## config.mk

```make
export PLATFORM = ihp-sg13g2
export DESIGN_NAME = dds_sweep_ctrl
export DESIGN_NICKNAME = d
export VERILOG_FILES = /design/src/rtl/dds_pkg.sv /design/src/rtl/dds_dwell_timer.sv /design/src/rtl/dds_sweep_ctrl.sv
export SDC_FILE = /design/constraint.sdc
export NUM_CORES = 1
export LEC_CHECK = 0
export BUFFER_PORTS_ARGS = -buffer_cell sg13g2_buf_2
export CAP_MARGIN = 10
export CORE_UTILIZATION = 40
export CTS_CLUSTER_DIAMETER = 100
export DETAILED_ROUTE_END_ITERATION = 7
export SYNTH_ARGS = -nofsm -noshare
export SYNTH_HDL_FRONTEND = slang
export SYNTH_SLANG_ARGS = --single-unit
```

## constraint.sdc

```tcl
create_clock -name clk -period 9.33 [get_ports clk]
set_clock_uncertainty 0.2 [all_clocks]
set_input_delay 1.866 -clock clk [delete_from_list [all_inputs] [get_ports clk]]
set_output_delay 1.866 -clock clk [all_outputs]
set_load 0.02 [all_outputs]
```

## src/rtl/dds_pkg.sv

```systemverilog
// Shared constants and types for the DDS frequency-sweep sequencer.
package dds_pkg;

    localparam int KW = 32;
    localparam int PW = 11;
    localparam int DW = 16;

    typedef enum logic [1:0] {
        MODE_SINGLE = 2'd0,
        MODE_SAW    = 2'd1,
        MODE_TRI    = 2'd2
    } mode_e;

    typedef enum logic [1:0] {
        ST_IDLE = 2'd0,
        ST_UP   = 2'd1,
        ST_DOWN = 2'd2
    } state_e;

    // The reserved encoding 3 behaves as a single-up sweep.
    function automatic mode_e decode_mode(input logic [1:0] m);
        case (m)
            2'd1:    return MODE_SAW;
            2'd2:    return MODE_TRI;
            default: return MODE_SINGLE;
        endcase
    endfunction

endpackage

```

## src/rtl/dds_dwell_timer.sv

```systemverilog
// Dwell timer: pulses expire on the last of max(load,1) enabled cycles, then restarts.
module dds_dwell_timer #(
    parameter int DW = 16
) (
    input  logic          clk,
    input  logic          rst_n,
    input  logic [DW-1:0] load,
    input  logic          clear,
    input  logic          en,
    output logic          expire
);

    logic [DW-1:0] cnt;
    logic [DW-1:0] last;

    // A dwell of 0 is held for one cycle, the same as a dwell of 1.
    assign last   = (load == '0) ? '0 : load - DW'(1);
    assign expire = en && !clear && (cnt == last);

    // NOTE: sequential state uses non-blocking assignments so every register samples pre-edge values.
    always_ff @(posedge clk or negedge rst_n) begin
        if (!rst_n)
            cnt <= '0;
        else if (clear)
            cnt <= '0;
        else if (en)
            cnt <= expire ? '0 : cnt + DW'(1);
    end

endmodule

```

## src/rtl/dds_sweep_ctrl.sv

```systemverilog
// DDS sweep sequencer driving K/P from a registered start/stop/step/dwell config.
// Optional macro DDS_SWEEP_CNT_EN adds the saturating sweep_cnt output.
module dds_sweep_ctrl #(
    parameter int KW = dds_pkg::KW,
    parameter int PW = dds_pkg::PW,
    parameter int DW = dds_pkg::DW
) (
    input  logic          clk,
    input  logic          rst_n,
    input  logic          cfg_valid,
    output logic          cfg_ready,
    input  logic [KW-1:0] cfg_k_start,
    input  logic [KW-1:0] cfg_k_stop,
    input  logic [KW-1:0] cfg_k_step,
    input  logic [DW-1:0] cfg_dwell,
    input  logic [1:0]    cfg_mode,
    input  logic [PW-1:0] cfg_phase,
    input  logic          start,
    input  logic          abort,
    output logic [KW-1:0] k_out,
    output logic [PW-1:0] p_out,
    output logic          busy,
    output logic          done,
    output logic          wrap,
    output logic          err
`ifdef DDS_SWEEP_CNT_EN
  , output logic [15:0]   sweep_cnt
`endif
);

    import dds_pkg::*;

    logic [KW-1:0] k_start_r, k_stop_r, k_step_r;
    logic [DW-1:0] dwell_r;
    logic [PW-1:0] phase_r;
    mode_e         mode_r;
    state_e        state;

    logic [KW:0]   up_sum, dn_diff;
    logic          up_ok, dn_ok, up_refl_ok, dn_refl_ok, start_ok, turn, expire;

    assign cfg_ready = !busy;

    dds_dwell_timer #(.DW(DW)) u_dwell (
        .clk    (clk),
        .rst_n  (rst_n),
        .load   (dwell_r),
        .clear  ((state == ST_IDLE) || abort),
        .en     (state != ST_IDLE),
        .expire (expire)
    );

    // NOTE: every always_comb output is assigned before any branch, so no latch can be inferred.
    always_comb begin
        up_sum     = {1'b0, k_out} + {1'b0, k_step_r};
        dn_diff    = {1'b0, k_out} - {1'b0, k_step_r};
        // A zero step never counts as progress, so a sweep with step 0 turns every dwell.
        up_ok      = !up_sum[KW] && (up_sum[KW-1:0] <= k_stop_r) && (k_step_r != '0);
        dn_ok      = !dn_diff[KW] && (dn_diff[KW-1:0] >= k_start_r) && (k_step_r != '0);
        up_refl_ok = !dn_diff[KW] && (dn_diff[KW-1:0] >= k_start_r) && (dn_diff[KW-1:0] <= k_stop_r);
        dn_refl_ok = !up_sum[KW] && (up_sum[KW-1:0] >= k_start_r) && (up_sum[KW-1:0] <= k_stop_r);
        start_ok   = (k_start_r <= k_stop_r);
        turn       = expire && (((state == ST_UP) && !up_ok) || ((state == ST_DOWN) && !dn_ok));
    end

    always_ff @(posedge clk or negedge rst_n) begin
        if (!rst_n) begin
            k_start_r <= '0;
            k_stop_r  <= '0;
            k_step_r  <= '0;
            dwell_r   <= '0;
            phase_r   <= '0;
            mode_r    <= MODE_SINGLE;
            state     <= ST_IDLE;
            k_out     <= '0;
            p_out     <= '0;
            busy      <= 1'b0;
            done      <= 1'b0;
            wrap      <= 1'b0;
            err       <= 1'b0;
        end else begin
            done <= 1'b0;
            wrap <= 1'b0;
            err  <= 1'b0;

            if (cfg_valid && !busy) begin
                k_start_r <= cfg_k_start;
                k_stop_r  <= cfg_k_stop;
                k_step_r  <= cfg_k_step;
                dwell_r   <= cfg_dwell;
                phase_r   <= cfg_phase;
                mode_r    <= decode_mode(cfg_mode);
            end

            if (abort) begin
                state <= ST_IDLE;
                busy  <= 1'b0;
                k_out <= '0;
                p_out <= '0;
            end else begin
                case (state)
                    ST_IDLE: begin
                        if (start) begin
                            if (!start_ok) begin
                                err <= 1'b1;
                            end else begin
                                state <= ST_UP;
                                busy  <= 1'b1;
                                k_out <= k_start_r;
                                p_out <= phase_r;
                            end
                        end
                    end
                    ST_UP: begin
                        if (turn) begin
                            case (mode_r)
                                MODE_SAW: begin
                                    k_out <= k_start_r;
                                    wrap  <= 1'b1;
                                end
                                MODE_TRI: begin
                                    state <= ST_DOWN;
                                    wrap  <= 1'b1;
                                    if (up_refl_ok)
                                        k_out <= dn_diff[KW-1:0];
                                end
                                default: begin
                                    state <= ST_IDLE;
                                    busy  <= 1'b0;
                                    done  <= 1'b1;
                                end
                            endcase
                        end else if (expire) begin
                            k_out <= up_sum[KW-1:0];
                        end
                    end
                    ST_DOWN: begin
                        // Only a triangle sweep ever runs downward.
                        if (turn) begin
                            state <= ST_UP;
                            wrap  <= 1'b1;
                            if (dn_refl_ok)
                                k_out <= up_sum[KW-1:0];
                        end else if (expire) begin
                            k_out <= dn_diff[KW-1:0];
                        end
                    end
                    default: state <= ST_IDLE;
                endcase
            end
        end
    end

`ifdef DDS_SWEEP_CNT_EN
    always_ff @(posedge clk or negedge rst_n) begin
        if (!rst_n)
            sweep_cnt <= '0;
        else if (!abort && (state == ST_IDLE) && start && start_ok)
            sweep_cnt <= '0;
        else if (!abort && turn && (sweep_cnt != 16'hFFFF))
            sweep_cnt <= sweep_cnt + 16'd1;
    end
`endif

endmodule

```

## Word-level counts from Yosys, hierarchy flattened

Index checks and enable logic that the tools add are counted.

- Add/sub/neg operators: 4
- Magnitude comparators: 5
- Equal/unequal tests: 18
- Multiplexer cells: 46
- Reduce and logical (&&, ||, !) cells: 36

Operators by type and width:

| operator | number |
|---|---|
| $mux W32 | 9 |
| $le A32 B32 Y1 | 3 |
| $pmux W32 S3 | 1 |
| $ge A32 B32 Y1 | 2 |
| $mux W16 | 4 |
| $pmux W32 S2 | 1 |
| $mux W11 | 4 |
| $add A32 B32 Y33 | 1 |
| $sub A32 B32 Y33 | 1 |
| $reduce_bool A32 Y1 | 1 |
| $ne A3 B3 Y1 const B | 6 |
| $mux W1 | 17 |
| $add A16 B1 Y16 const B | 1 |
| $eq A16 B16 Y1 | 1 |
| $logic_not A16 Y1 | 1 |
| $sub A16 B1 Y16 const B | 1 |
| $logic_and A1 B1 Y1 | 13 |
| $ne A4 B4 Y1 const B | 3 |
| $mux W2 | 5 |
| $reduce_and A5 Y1 | 2 |
| $reduce_bool A2 Y1 | 5 |
| $pmux W2 S2 | 2 |
| $reduce_and A8 Y1 | 1 |
| $eq A2 B1 Y1 const B | 3 |
| 12 further kinds | 21 |

- Flip-flop bits (word level): 190
- Bits of input ports: 130
- Logic and storage cells: 123

## Longest topological paths before layout

Gate-level depths: netlist (run 1).

- Word-level depth: 11
- Gate-level depth with buffers: 29

## By module

Synthesis (run 1) repeated with hierarchy kept, for this count alone.

- Cell total of the unflattened synthesis: 2959
- Area total of the unflattened synthesis: 36596.2 um2

By module, submodules not included:

| module | instances | cells an instance | area each (um2) | sequential area each (um2) |
|---|---|---|---|---|
| dds_sweep_ctrl | 1 | 2740 | 33524.4 | 8524.1 |
| dds_dwell_timer | 1 | 219 | 3071.7 | 783.8 |

## Worst setup path before layout (run 1)

Ideal clock, no wire load.

- Path kind: in2reg
- Start: input port abort
- End: register k_out[8]
- Setup time: 119 ps
- Data arrival time: 3735 ps
- Path slack: 5276 ps
- Stages: 18
- Buffers on the path: 5
- Path through: buf_1 -> nor2_1 -> o21ai_1 -> a21oi_1 -> and3_1 -> nand4_1 -> nor3_1 -> nand4_1 -> buf_1 -> buf_1 -> or3_1 -> o21ai_1 -> a221oi_1 -> nor3_1 -> buf_8 -> buf_16 -> nor3_2 -> a21o_1

- Word-level cells in the longest chain between the ends: 8
- Elaborated cells on any way between the ends: 18
- Those cells by class: eq/ne: 7; mux: 4; reduce/logical: 7

Ends and longest elaborated chain:

| what | line | RTL |
|---|---|---|
| start, declared | dds_sweep_ctrl.sv:19 | `input logic abort,` |
| $logic_or A1 B1 Y1 | dds_sweep_ctrl.sv:48 | `.clear ((state == ST_IDLE) \|\| abort),` |
| $logic_not A1 Y1 | dds_dwell_timer.sv:18 | `assign expire = en && !clear && (cnt == last);` |
| $logic_and A1 B1 Y1 (2 in series) | dds_dwell_timer.sv:18 |  |
| $logic_and A1 B1 Y1 | dds_sweep_ctrl.sv:63 | `turn = expire && (((state == ST_UP) && !up_ok) \|\| ((state == ST_DOWN) && !dn_ok));` |
| $mux W32 (on tied branches) | dds_sweep_ctrl.sv:139, dds_sweep_ctrl.sv:115 |  |
| $pmux W32 S3 | dds_sweep_ctrl.sv:101 | `case (state)` |
| $mux W32 | dds_sweep_ctrl.sv:95 | `if (abort) begin` |
| end signal, assigned | dds_sweep_ctrl.sv:109 | `k_out <= k_start_r;` |
| end signal, assigned | dds_sweep_ctrl.sv:143 | `k_out <= up_sum[KW-1:0];` |
| end signal, assigned | dds_sweep_ctrl.sv:145 | `k_out <= dn_diff[KW-1:0];` |
| end, declared | dds_sweep_ctrl.sv:20 | `output logic [KW-1:0] k_out,` |

Parallel ways exist; a longest one is shown, timed or not.
A chain may end at the register's enable or synchronous reset.

## Worst setup path after layout (run 1)

- Start: register k_step_r[2]
- End: register k_out[11]

- Word-level cells in the longest chain between the ends: 11
- Elaborated cells on any way between the ends: 37
- Those cells by class: add/sub: 2; order compare: 4; eq/ne: 5; mux: 9; reduce/logical: 17

Ends and longest elaborated chain:

| what | line | RTL |
|---|---|---|
| start, declared | dds_sweep_ctrl.sv:33 | `logic [KW-1:0] k_start_r, k_stop_r, k_step_r;` |
| start signal, assigned | dds_sweep_ctrl.sv:89 | `k_step_r <= cfg_k_step;` |
| $add A32 B32 Y33 / $sub A32 B32 Y33 (equally long branches) | dds_sweep_ctrl.sv:55, dds_sweep_ctrl.sv:56 |  |
| $le A32 B32 Y1, or another cell as far along | dds_sweep_ctrl.sv:58, dds_sweep_ctrl.sv:61 |  |
| $logic_and A1 B1 Y1 (on tied branches) | dds_sweep_ctrl.sv:58, dds_sweep_ctrl.sv:59, dds_sweep_ctrl.sv:60 |  |
| $logic_and A1 B1 Y1 (on tied branches) | dds_sweep_ctrl.sv:58, dds_sweep_ctrl.sv:59 |  |
| $logic_not A1 Y1 | dds_sweep_ctrl.sv:63 |  |
| $logic_and A1 B1 Y1 | dds_sweep_ctrl.sv:63 |  |
| $logic_or A1 B1 Y1 | dds_sweep_ctrl.sv:63 |  |
| $logic_and A1 B1 Y1 | dds_sweep_ctrl.sv:63 |  |
| $mux W32 (on tied branches) | dds_sweep_ctrl.sv:139, dds_sweep_ctrl.sv:115 |  |
| $pmux W32 S3 | dds_sweep_ctrl.sv:101 |  |
| $mux W32 | dds_sweep_ctrl.sv:95 |  |

Parallel ways exist; a longest one is shown, timed or not. The select of a mux whose other input is x is not followed.

==> metrics.md, run 1 <==
| Metric | Value |
|---|---|
| Largest family of logic cells by synthesized area | `simple AND/OR/NAND/NOR gates` |
| Finished Layout Cells | `3233` |
| Initial Util | `0.4028` |
| Area grow syn2layout | `4.268%` |
| Antenna violations before repair | `0` |
| Setup crit start kind | `flop` |
| Seq/Total Area, Yosys | `0.2393` |
| WS Path Type | `flop to flop` |
| Simple-gate portion of the synthesized area | `0.3088` |
| Syn avg cell area | `12.16 µm²` |
| Area of the die | `between 0.1 and 0.15 mm²` |
| CP delay by family, top | `compound AO/OA/AOI/OAI gates` |
| First-pass GRT wire length | `162.7 mm` |
| Pre-antenna DRT Iters | `5` |
| Final worst-path cycle share | `0.6101` |
| Syn nets | `3328` |
| Setup TNS | `0 ns` |
| CTS Buf Count | `49` |
| Final worst slack | `3.638 ns` |
| Routability cong. | `~0.54` |
| Core area | `slightly below 0.1 mm²` |
| Hold Crit Class | `flop to flop` |
| Avg WL per Cell | `approximately 34 µm` |
| Slowest-stage cell, CP | `a221oi_1` |
| GRT Util Overall | `0.1163` |
| Rows | `82` |
| Post-synth top area cell | `dfrbpq_1` |
| Synth Flop Type | `dfrbpq_1` |
| Clk root buf | `buf_16` |
| Final Setup Violations | `0` |
| Worst path most repeated cell | `a221oi_1` |
| GRT Residual Overflow | `0` |
| Dpl cells | `~3200` |
| CTS tree | `built` |
| Bufs and invs on worst path | `3` |
| Top cells by area, synth | `dfrbpq_1 (24%), o21ai_1 (8.0%), nand2_1 (6.4%), buf_1 (5.7%), mux2_1 (5.3%)` |
| Routed vias/inst | `~7.2` |
| Hold bufs inserted after CTS | `0` |
| XOR/XNOR Fraction of Synth Area | `0.05934` |
| Iteration-0 DRC count of the detailed router | `1904` |
| N_diodes | `0` |
| Share of cells above drive strength 1 | `0.08320` |
| Nets | `~3400` |
| Cells along the critical path | `buf_1, xnor2_1, or3_1, a21oi_1, nand4_1, nand3_1, a221oi_1, xnor2_1, xnor2_1, nor4_2, nand4_1, o21ai_1, and4_1, a221oi_1, a221oi_1, buf_1, buf_1, mux2_1, a221oi_1, a21o_1, nand3_1, o21ai_1` |
| Post-synthesis mux area share | `0.05416` |
| WP data required | `between 9 and 10 ns` |
| Max stage delay on crit path | `around 0.63 ns` |
| Most frequent cells in the layout | `o21ai_1 (345), nand2_1 (342), nor2_1 (256)` |
| Max Freq | `approximately 0.18 GHz` |
| Die width | `346.8 µm` |
| Failing checks | `fanout limit` |
| Slew margin rel. | `0.7229` |
| # clock sinks | `190` |
| Final wirelength | `between 100 and 150 mm` |
| Status | `finished, violations left` |
| Most common cell after layout, fill and taps aside | `o21ai_1` |
| Worst slack at placement | `3.816 ns` |
| Setup crit end kind | `flop` |
| Final Max Tran Viols | `0` |
| Routed vias | `between 20000 and 25000` |
| Port bufs | `between 150 and 200` |
| RSZ-0062 raised after global routing | `no` |
| Worst Tran Pin Value | `~0.69 ns` |
| Synth unique cells | `38` |
| Antenna viol nets, final | `0` |
| Final Hold Viols | `0` |
| Post-cts gate resize count | `0` |
| Maxcap violations | `0` |
| H-tree Lvls | `5` |
| Largest net degree at the start of global routing | `17` |
| Clk slew on worst S/H paths | `around 0.020 ns` |
| Fillers | `6245` |
| Tapcells | `0` |
| Chip height | `around 350 µm` |
| CP max FO | `8` |
| Pins over their fanout limit | `1` |
| Vias in the first global route | `approximately 22000` |
| CP arrival | `approximately 5.7 ns` |
| Compound-Gate Fraction of Synth Area | `0.2184` |
| Hold_ws | `0.07866 ns` |
| Top-area cell type share of the netlist area | `0.2393` |
| # DRC | `0` |
| Number of synthesized register bits | `190` |
| Worst-Skew Late Latency | `just over 0.3 ns` |
| Min Clock Period, post-route | `between 5 and 6 ns` |
| Clock tree buffer depth | `3` |
| Mapped Cells | `3198` |
| Io pins | `about 180` |
| Syn. warnings | `1` |
| Syn Std Cell Area | `just under 0.04 mm²` |
| Setup Fix Bufs, Post-CTS | `0` |
| DP HPWL | `89.67 mm` |
[cell families after synthesis]
| logic type | Yosys count |
|---|---|
| AOI/OAI and AO/OA | 824 |
| muxes | 115 |
| DFF | 190 |
| and+or+nand+nor | 1343 |
| buffers and inverters | 567 |
| xor gates and xnor gates | 159 |
[per-stage QoR]
step	util	area (µm²)
after global placement	0.3969	38320
after floorplan	-	38900
after global routing	0.4200	40560
after CTS	0.4200	40560
final	0.4200	40560
after detailed placement	0.3969	38320
[cells in the mapped netlist (17+ instances only)]
cell type and number:
a21o_1 81, a21oi_1 216, a221oi_1 102, a22oi_1 72
and2_1 64, and3_1 24, and4_1 24, buf_1 307
buf_2 77, buf_4 34, buf_8 17, dfrbpq_1 190
inv_1 127, mux2_1 114, nand2_1 342, nand2b_1 54
nand3_1 154, nand4_1 56, nor2_1 256, nor2b_1 51
nor3_1 119, nor4_1 61, o21ai_1 345, or2_1 49
or3_1 34, xnor2_1 110, xor2_1 49
[worst register-to-register path: stages (launching register included)]
cell and delay (ns):
dfrbpq_1 0.22, buf_1 0.16, xnor2_1 0.25, or3_1 0.25, a21oi_1 0.28, nand4_1 0.13, nand3_1 0.34, a221oi_1 0.53
xnor2_1 0.40, xnor2_1 0.15, nor4_2 0.15, nand4_1 0.28, o21ai_1 0.16, and4_1 0.19, a221oi_1 0.12, a221oi_1 0.63
buf_1 0.31, buf_1 0.23, mux2_1 0.21, a221oi_1 0.13, a21o_1 0.11, nand3_1 0.08, o21ai_1 0.05
[final timing paths]
path                       slack, ns         end   startpoint  cells after the start
max                             3.64   k_out[11]  k_step_r[2]                     22
max in group asynchronous       5.76   k_out[10]        rst_n                      7
min                             0.08    p_out[0]     p_out[0]                      2
max reg2reg                     3.64   k_out[11]  k_step_r[2]                     22
min in group asynchronous       1.58  phase_r[7]        rst_n                      1
min reg2reg                     0.08    p_out[0]     p_out[0]                      2
[registers in the layout, summed over array words and instances (netlist names)]
name,cells
done,1
k_start_r,32
k_stop_r,32
err,1
state,2
k_out,32
u_dwell.cnt,16
busy,1
wrap,1
k_step_r,32
p_out,11
dwell_r,16
mode_r,2
phase_r,11
[final cells by class]
cell class | instances | area [µm²] | area share
Clock buffer | 49 | 2223 | 0.05480
Inverter | 129 | 705.8 | 0.01740
Clock inverter | 2 | 10.89 | 0.0002684
Timing Repair Buffer | 422 | 3384 | 0.08344
Sequential cell | 190 | 9308 | 0.2295
Multi-Input combinational cell | 2441 | 24920 | 0.6146
[routing by layer]
layer   global-route usage  share of wire  vias up  wire length [µm]
Metal1                   -              -    11267                 -
Metal2              0.2696           0.45    11046             49310
Metal3              0.1984           0.48     1110             52380
Metal4            0.003536          0.073        8              7992
Metal5                   0        0.00036        -                40
Power of run 1 is left out: the tool's default activity adds up to more than one toggle a clock period on the data nets, which glitch-free logic cannot reach.
==> run 2, diff against run 1 <==
==> constraint.sdc (replaced) <==
create_clock -name clk -period 5.5 [get_ports clk]
set_clock_uncertainty 0.2 [all_clocks]
set_input_delay 1.1 -clock clk [delete_from_list [all_inputs] [get_ports clk]]
set_output_delay 1.1 -clock clk [all_outputs]
set_load 0.02 [all_outputs]
==> run 2 against run 1 <==
Against the previous run: the run still ends with fanout limit unresolved; via count shrank 0.47%; sequential share of layout area shrank 0.051 points; cell count grew 0.28%; critical path depth shrank 1; flip-flop and latch count is the same; critical path type unchanged.
==> metrics.md, run 2 (synthesized netlist as in run 1, its figures left out) <==
| Metric | Value |
|---|---|
| Status | `finished, violations left` |
| Failing checks | `fanout limit` |
| Nets | `3372 (+0.27%)` |
| Min Clock Period, post-route | `5.175 ns (-0.5172 ns)` |
| Final Hold Viols | `0 (unchanged)` |
| Routed vias | `23322 (-0.47%)` |
| Worst-Skew Late Latency | `0.32 ns (about the same)` |
| Antenna viol nets, final | `0 (unchanged)` |
| Post-DP Area | `0.03839 mm² (+0.18%)` |
| Most common cell after layout, fill and taps aside | `o21ai_1` |
| Port bufs | `177 (unchanged)` |
| # DRC | `0 (unchanged)` |
| RSZ-0062 raised after global routing | `no` |
| Setup crit end kind | `flop` |
| Vias in the first global route | `22337 (-0.55%)` |
| Final Setup Violations | `0 (unchanged)` |
| Share of cells above drive strength 1 | `0.08482 (+0.001620)` |
| Most frequent cells in the layout | `o21ai_1 (345), nand2_1 (342), nor2_1 (256)` |
| Area grow syn2layout | `4.502%` |
| Slew margin rel. | `0.7617 (+0.03876)` |
| Maxcap violations | `0 (unchanged)` |
| DP HPWL | `89.95 mm (+0.32%)` |
| GRT Util Overall | `0.1164 (about the same)` |
| Final wirelength | `110.0 mm (+0.24%)` |
| Iteration-0 DRC count of the detailed router | `1658 (-13%)` |
| Largest net degree at the start of global routing | `17 (unchanged)` |
| Core area | `0.09656 mm² (unchanged)` |
| Metal3 wire len | `51.80 mm (-1.1%)` |
| Hold Crit Class | `flop to flop` |
| CP arrival | `5.17 ns (-0.50 ns)` |
| Worst Tran Pin Value | `0.5976 ns (-0.09718 ns)` |
| Setup crit start kind | `flop` |
| Avg WL per Cell | `33.93 µm (about the same)` |
| # clock sinks | `190 (unchanged)` |
| Setup TNS | `0 ns (unchanged)` |
| Initial Util | `0.4028 (unchanged)` |
| N_diodes | `0 (unchanged)` |
| Die width | `346.8 µm (unchanged)` |
| Hold bufs inserted after CTS | `0 (unchanged)` |
| Rows | `82 (unchanged)` |
| Clk root buf | `buf_16` |
| Cell area after layout | `0.04065 mm² (+0.22%)` |
| Routability cong. | `0.5644 (+4.5%)` |
| Routed vias/inst | `7.194 (-0.74%)` |
| First-pass GRT wire length | `162.0 mm (-0.38%)` |
| CTS tree | `built` |
| Clk slew on worst S/H paths | `0.02 ns (about the same)` |
| WP data required | `5.49 ns (-3.82 ns)` |
| Pre-antenna DRT Iters | `5 (unchanged)` |
| Clock tree buffer depth | `3 (unchanged)` |
| Final worst-path cycle share | `0.9409 (+0.3308)` |
| Wl on Metal2 | `49.19 mm (-0.24%)` |
| Max Freq | `0.1932 GHz (+10%)` |
| WS Path Type | `flop to flop` |
| DR top layer | `Metal5` |
| Metal4 routed WL | `8.387 mm (+4.9%)` |
| Pins over their fanout limit | `1 (unchanged)` |
| Final Max Tran Viols | `0 (unchanged)` |
| Chip height | `346.8 µm (unchanged)` |
| Tapcells | `0 (unchanged)` |
| Area of the die | `0.1203 mm² (unchanged)` |
| CTS Buf Count | `49 (unchanged)` |
| CP max FO | `8 (unchanged)` |
| GRT Residual Overflow | `0 (unchanged)` |
| Io pins | `178 (unchanged)` |
| Antenna violations before repair | `0 (unchanged)` |
| H-tree Lvls | `5 (unchanged)` |
## run 2: stage by stage
stage | hold WS (ns) | cells | util | setup slack (ns)
floorplan | 0.07721 | 3198 | - | 1.785
CTS | 0.08453 | 3241 | 0.4207 | 0.4241
global placement | 0.07426 | 3190 | 0.3976 | 0.6056
global route | 0.09551 | 3242 | 0.4209 | 0.08551
detailed placement | 0.07842 | 3190 | 0.3976 | 0.4501
finish | 0.08120 | 3242 | 0.4209 | 0.3251
## run 2: worst paths after layout
check | from | cells past startpoint | slack, ns | endpoint
hold reg to reg | p_out[5] | 2 | 0.08 | p_out[5]
max in group asynchronous | rst_n | 5 | 3.21 | k_start_r[11]
hold / removal | p_out[5] | 2 | 0.08 | p_out[5]
setup / recovery | k_out[1] | 21 | 0.33 | k_out[14]
min in group asynchronous | rst_n | 1 | 0.81 | p_out[7]
setup reg to reg | k_out[1] | 21 | 0.33 | k_out[14]
## run 2: layout make-up
class	count	area, µm²
clock inverters	2	10.89
repair buffers	431	3475
flip-flops and latches	190	9308
multi-input cells	2441	24920
inverters	129	705.8
fillers	6253	55910
clock buffers	49	2223
## run 2: routing by layer
layer   track usage  vias up
Metal3       0.1979     1139
Metal4     0.005776       50
Metal2       0.2669    10840
Metal5     0.001214        -
Metal1            -    11293
## run 2: repair_timing
item,in CTS,in global routing
resized for setup,0,0
setup buffers,0,1
setup endpoints to repair,0,4
## run 2: critical path: stages (launching register included)
cell      delay [ns]
dfrbpq_1        0.23
buf_1           0.16
nor2_1          0.19
or3_1           0.19
a21oi_1         0.21
nand4_1         0.11
nand3_1         0.35
a221oi_1        0.46
xnor2_1         0.38
xnor2_1         0.14
nor4_2          0.17
nand4_1         0.24
inv_1           0.07
o21ai_1         0.07
a221oi_1        0.45
nor2_2          0.14
o21ai_1         0.19
a221oi_1        0.15
nor3_1          0.43
buf_1           0.30
nor4_2          0.09
a21o_1          0.11
Power of run 2 is left out for the same reason.
==> run 3, diff against run 2 <==
--- a/config.mk
+++ b/config.mk
@@ -10,6 +10,7 @@
 export CORE_UTILIZATION = 40
 export CTS_CLUSTER_DIAMETER = 100
 export DETAILED_ROUTE_END_ITERATION = 7
+export PLACE_DENSITY = 0.56
 export SYNTH_ARGS = -nofsm -noshare
 export SYNTH_HDL_FRONTEND = slang
 export SYNTH_SLANG_ARGS = --single-unit
==> run 3 against run 2 <==
Against the previous run: the run still ends with fanout limit unresolved; first-iteration DRC count up 14%; die area unchanged; non-clock buffer count up 10; setup slack better by 0.057 ns; core utilization up 0.084 points; fmax up 1.1%; worst hold slack better by 0.0022 ns; critical path type unchanged; largest cell class unchanged.
==> metrics.md, run 3 (synthesized netlist as in run 1, its figures left out) <==
| Metric | Value |
|---|---|
| Status | `finished, violations left` |
| Failing checks | `fanout limit` |
| Clock tree buffer depth | `3 (unchanged)` |
| Chip height | `346.8 µm (unchanged)` |
| DP HPWL | `95.08 mm (+5.7%)` |
| Most frequent cells in the layout | `o21ai_1 (345), nand2_1 (342), nor2_1 (256)` |
| CTS Buf Count | `49 (unchanged)` |
| GRT Util Overall | `0.1223 (+0.005878)` |
| First-pass GRT wire length | `170.3 mm (+5.1%)` |
| Setup crit end kind | `flop` |
| WS Path Type | `flop to flop` |
| Hold Crit Class | `flop to flop` |
| Final core utilization | `0.4218 (+0.0008450)` |
| Clk slew on worst S/H paths | `0.02 ns (about the same)` |
| Routed vias/inst | `7.319 (+1.7%)` |
| Final wirelength | `115.7 mm (+5.2%)` |
| Min Clock Period, post-route | `5.118 ns (-0.05711 ns)` |
| Vias in the first global route | `22707 (+1.7%)` |
| # clock sinks | `190 (unchanged)` |
| Tapcells | `0 (unchanged)` |
| Area grow syn2layout | `4.711%` |
| Rows | `82 (unchanged)` |
| H-tree Lvls | `5 (unchanged)` |
| Worst-Skew Late Latency | `0.33 ns (about the same)` |
| Maxcap violations | `0 (unchanged)` |
| Slew margin rel. | `0.7327 (-0.02893)` |
| Final Setup Violations | `0 (unchanged)` |
| Wl on Metal2 | `53.70 mm (+9.2%)` |
| CP max FO | `7 (-1)` |
| Share of cells above drive strength 1 | `0.08579 (+0.0009692)` |
| Nets | `3382 (+0.30%)` |
| Clk root buf | `buf_16` |
| Port bufs | `177 (unchanged)` |
| Io pins | `178 (unchanged)` |
| Iteration-0 DRC count of the detailed router | `1882 (+14%)` |
| Final Max Tran Viols | `0 (unchanged)` |
| Initial Util | `0.4028 (unchanged)` |
| Pins over their fanout limit | `1 (unchanged)` |
| Final Hold Viols | `0 (unchanged)` |
| # DRC | `0 (unchanged)` |
| Routed vias | `23801 (+2.1%)` |
| Avg WL per Cell | `35.58 µm (+4.9%)` |
| Largest net degree at the start of global routing | `17 (unchanged)` |
| RSZ-0062 raised after global routing | `no` |
| N_diodes | `0 (unchanged)` |
| Core area | `0.09656 mm² (unchanged)` |
| CTS tree | `built` |
| Antenna viol nets, final | `0 (unchanged)` |
| Metal3 wire len | `53.80 mm (+3.9%)` |
| Max Freq | `0.1954 GHz (+1.1%)` |
| CP arrival | `5.08 ns (-0.09 ns)` |
| Worst Tran Pin Value | `0.6701 ns (+0.07254 ns)` |
| Most common cell after layout, fill and taps aside | `o21ai_1` |
| Antenna violations before repair | `0 (unchanged)` |
| WP data required | `5.46 ns (-0.03 ns)` |
| Routability cong. | `0.5538 (-1.9%)` |
| Metal4 routed WL | `7.889 mm (-5.9%)` |
| Fillers | `6225 (-0.45%)` |
| Die width | `346.8 µm (unchanged)` |
| Setup crit start kind | `flop` |
| GRT Residual Overflow | `0 (unchanged)` |
| Setup TNS | `0 ns (unchanged)` |
| Pre-antenna DRT Iters | `5 (unchanged)` |
| Area of the die | `0.1203 mm² (unchanged)` |
| Final worst-path cycle share | `0.9305 (-0.01038)` |
[run 3: cell count changes in the layout (fill, tap and decap cells not counted)]
cell,previous run,this run
nor3_2,9,10
buf_2,182,184
buf_8,1,0
buf_1,248,255
nor3_1,119,118
buf_4,0,2
[run 3: area by class of cell]
type	instances	area [µm²]	area share
Clock buffer	49	2223	0.05457
Clock inverter	2	10.89	0.0002673
Inverter	129	705.8	0.01733
Timing Repair Buffer	441	3549	0.08714
Sequential cell	190	9308	0.2285
Multi-Input combinational cell	2441	24930	0.6122
[run 3: final timing paths]
kind / slack, ns / cells past startpoint / end / from
worst min-delay path: 0.08 / 2 / p_out[7] / p_out[7]
min in group asynchronous: 0.83 / 1 / u_dwell.cnt[7] / rst_n
max in group asynchronous: 3.15 / 5 / k_stop_r[20] / rst_n
worst max register to register: 0.38 / 22 / k_out[19] / k_step_r[0]
worst max-delay path: 0.38 / 22 / k_out[19] / k_step_r[0]
worst min register to register: 0.08 / 2 / p_out[7] / p_out[7]
[run 3: worst max-delay path: stages, from the launching register on]
cell	delay, ns
dfrbpq_1	0.22
buf_1	0.13
nand2b_1	0.18
a221oi_1	0.36
nor3_2	0.17
o21ai_1	0.32
nand2_2	0.20
or4_1	0.37
a21oi_2	0.21
buf_1	0.20
mux2_1	0.22
nor2_1	0.18
nor2_1	0.09
nor4_2	0.17
and4_1	0.24
a21oi_2	0.12
nor4_2	0.18
o21ai_1	0.15
a221oi_1	0.22
or3_1	0.28
buf_1	0.33
nand3_1	0.17
o21ai_1	0.06
[run 3: per-layer routing]
| metal | part of all wire | vias to the layer above | GRT usage |
|---|---|---|---|
| Metal1 | - | 11331 | - |
| Metal2 | 0.46 | 11285 | 0.2872 |
| Metal3 | 0.47 | 1144 | 0.2043 |
| Metal4 | 0.068 | 41 | 0.005076 |
| Metal5 | 0.0026 | - | 0.0002823 |
[run 3: timing repair]
| item | 4_1_cts | 5_1_grt |
|---|---|---|
| setup buffers | 0 | 4 |
| hold buffers | 0 | 0 |
| setup endpoints to repair | 0 | 25 |
| gates resized for setup | 0 | 1 |
[run 3: stage by stage]
step | setup WS [ns] | area (µm²) | hold slack (ns) | std cells
2_1_floorplan | 1.785 | 38900 | 0.07721 | 3198
3_3_place_gp | 0.5029 | 38450 | 0.07231 | 3197
3_5_place_dp | 0.3167 | 38450 | 0.07958 | 3197
4_1_cts | 0.2846 | 40680 | 0.08589 | 3248
5_1_grt | 0.02541 | 40730 | 0.1026 | 3252
6_report | 0.3823 | 40730 | 0.08345 | 3252
Power of run 3 is left out for the same reason.
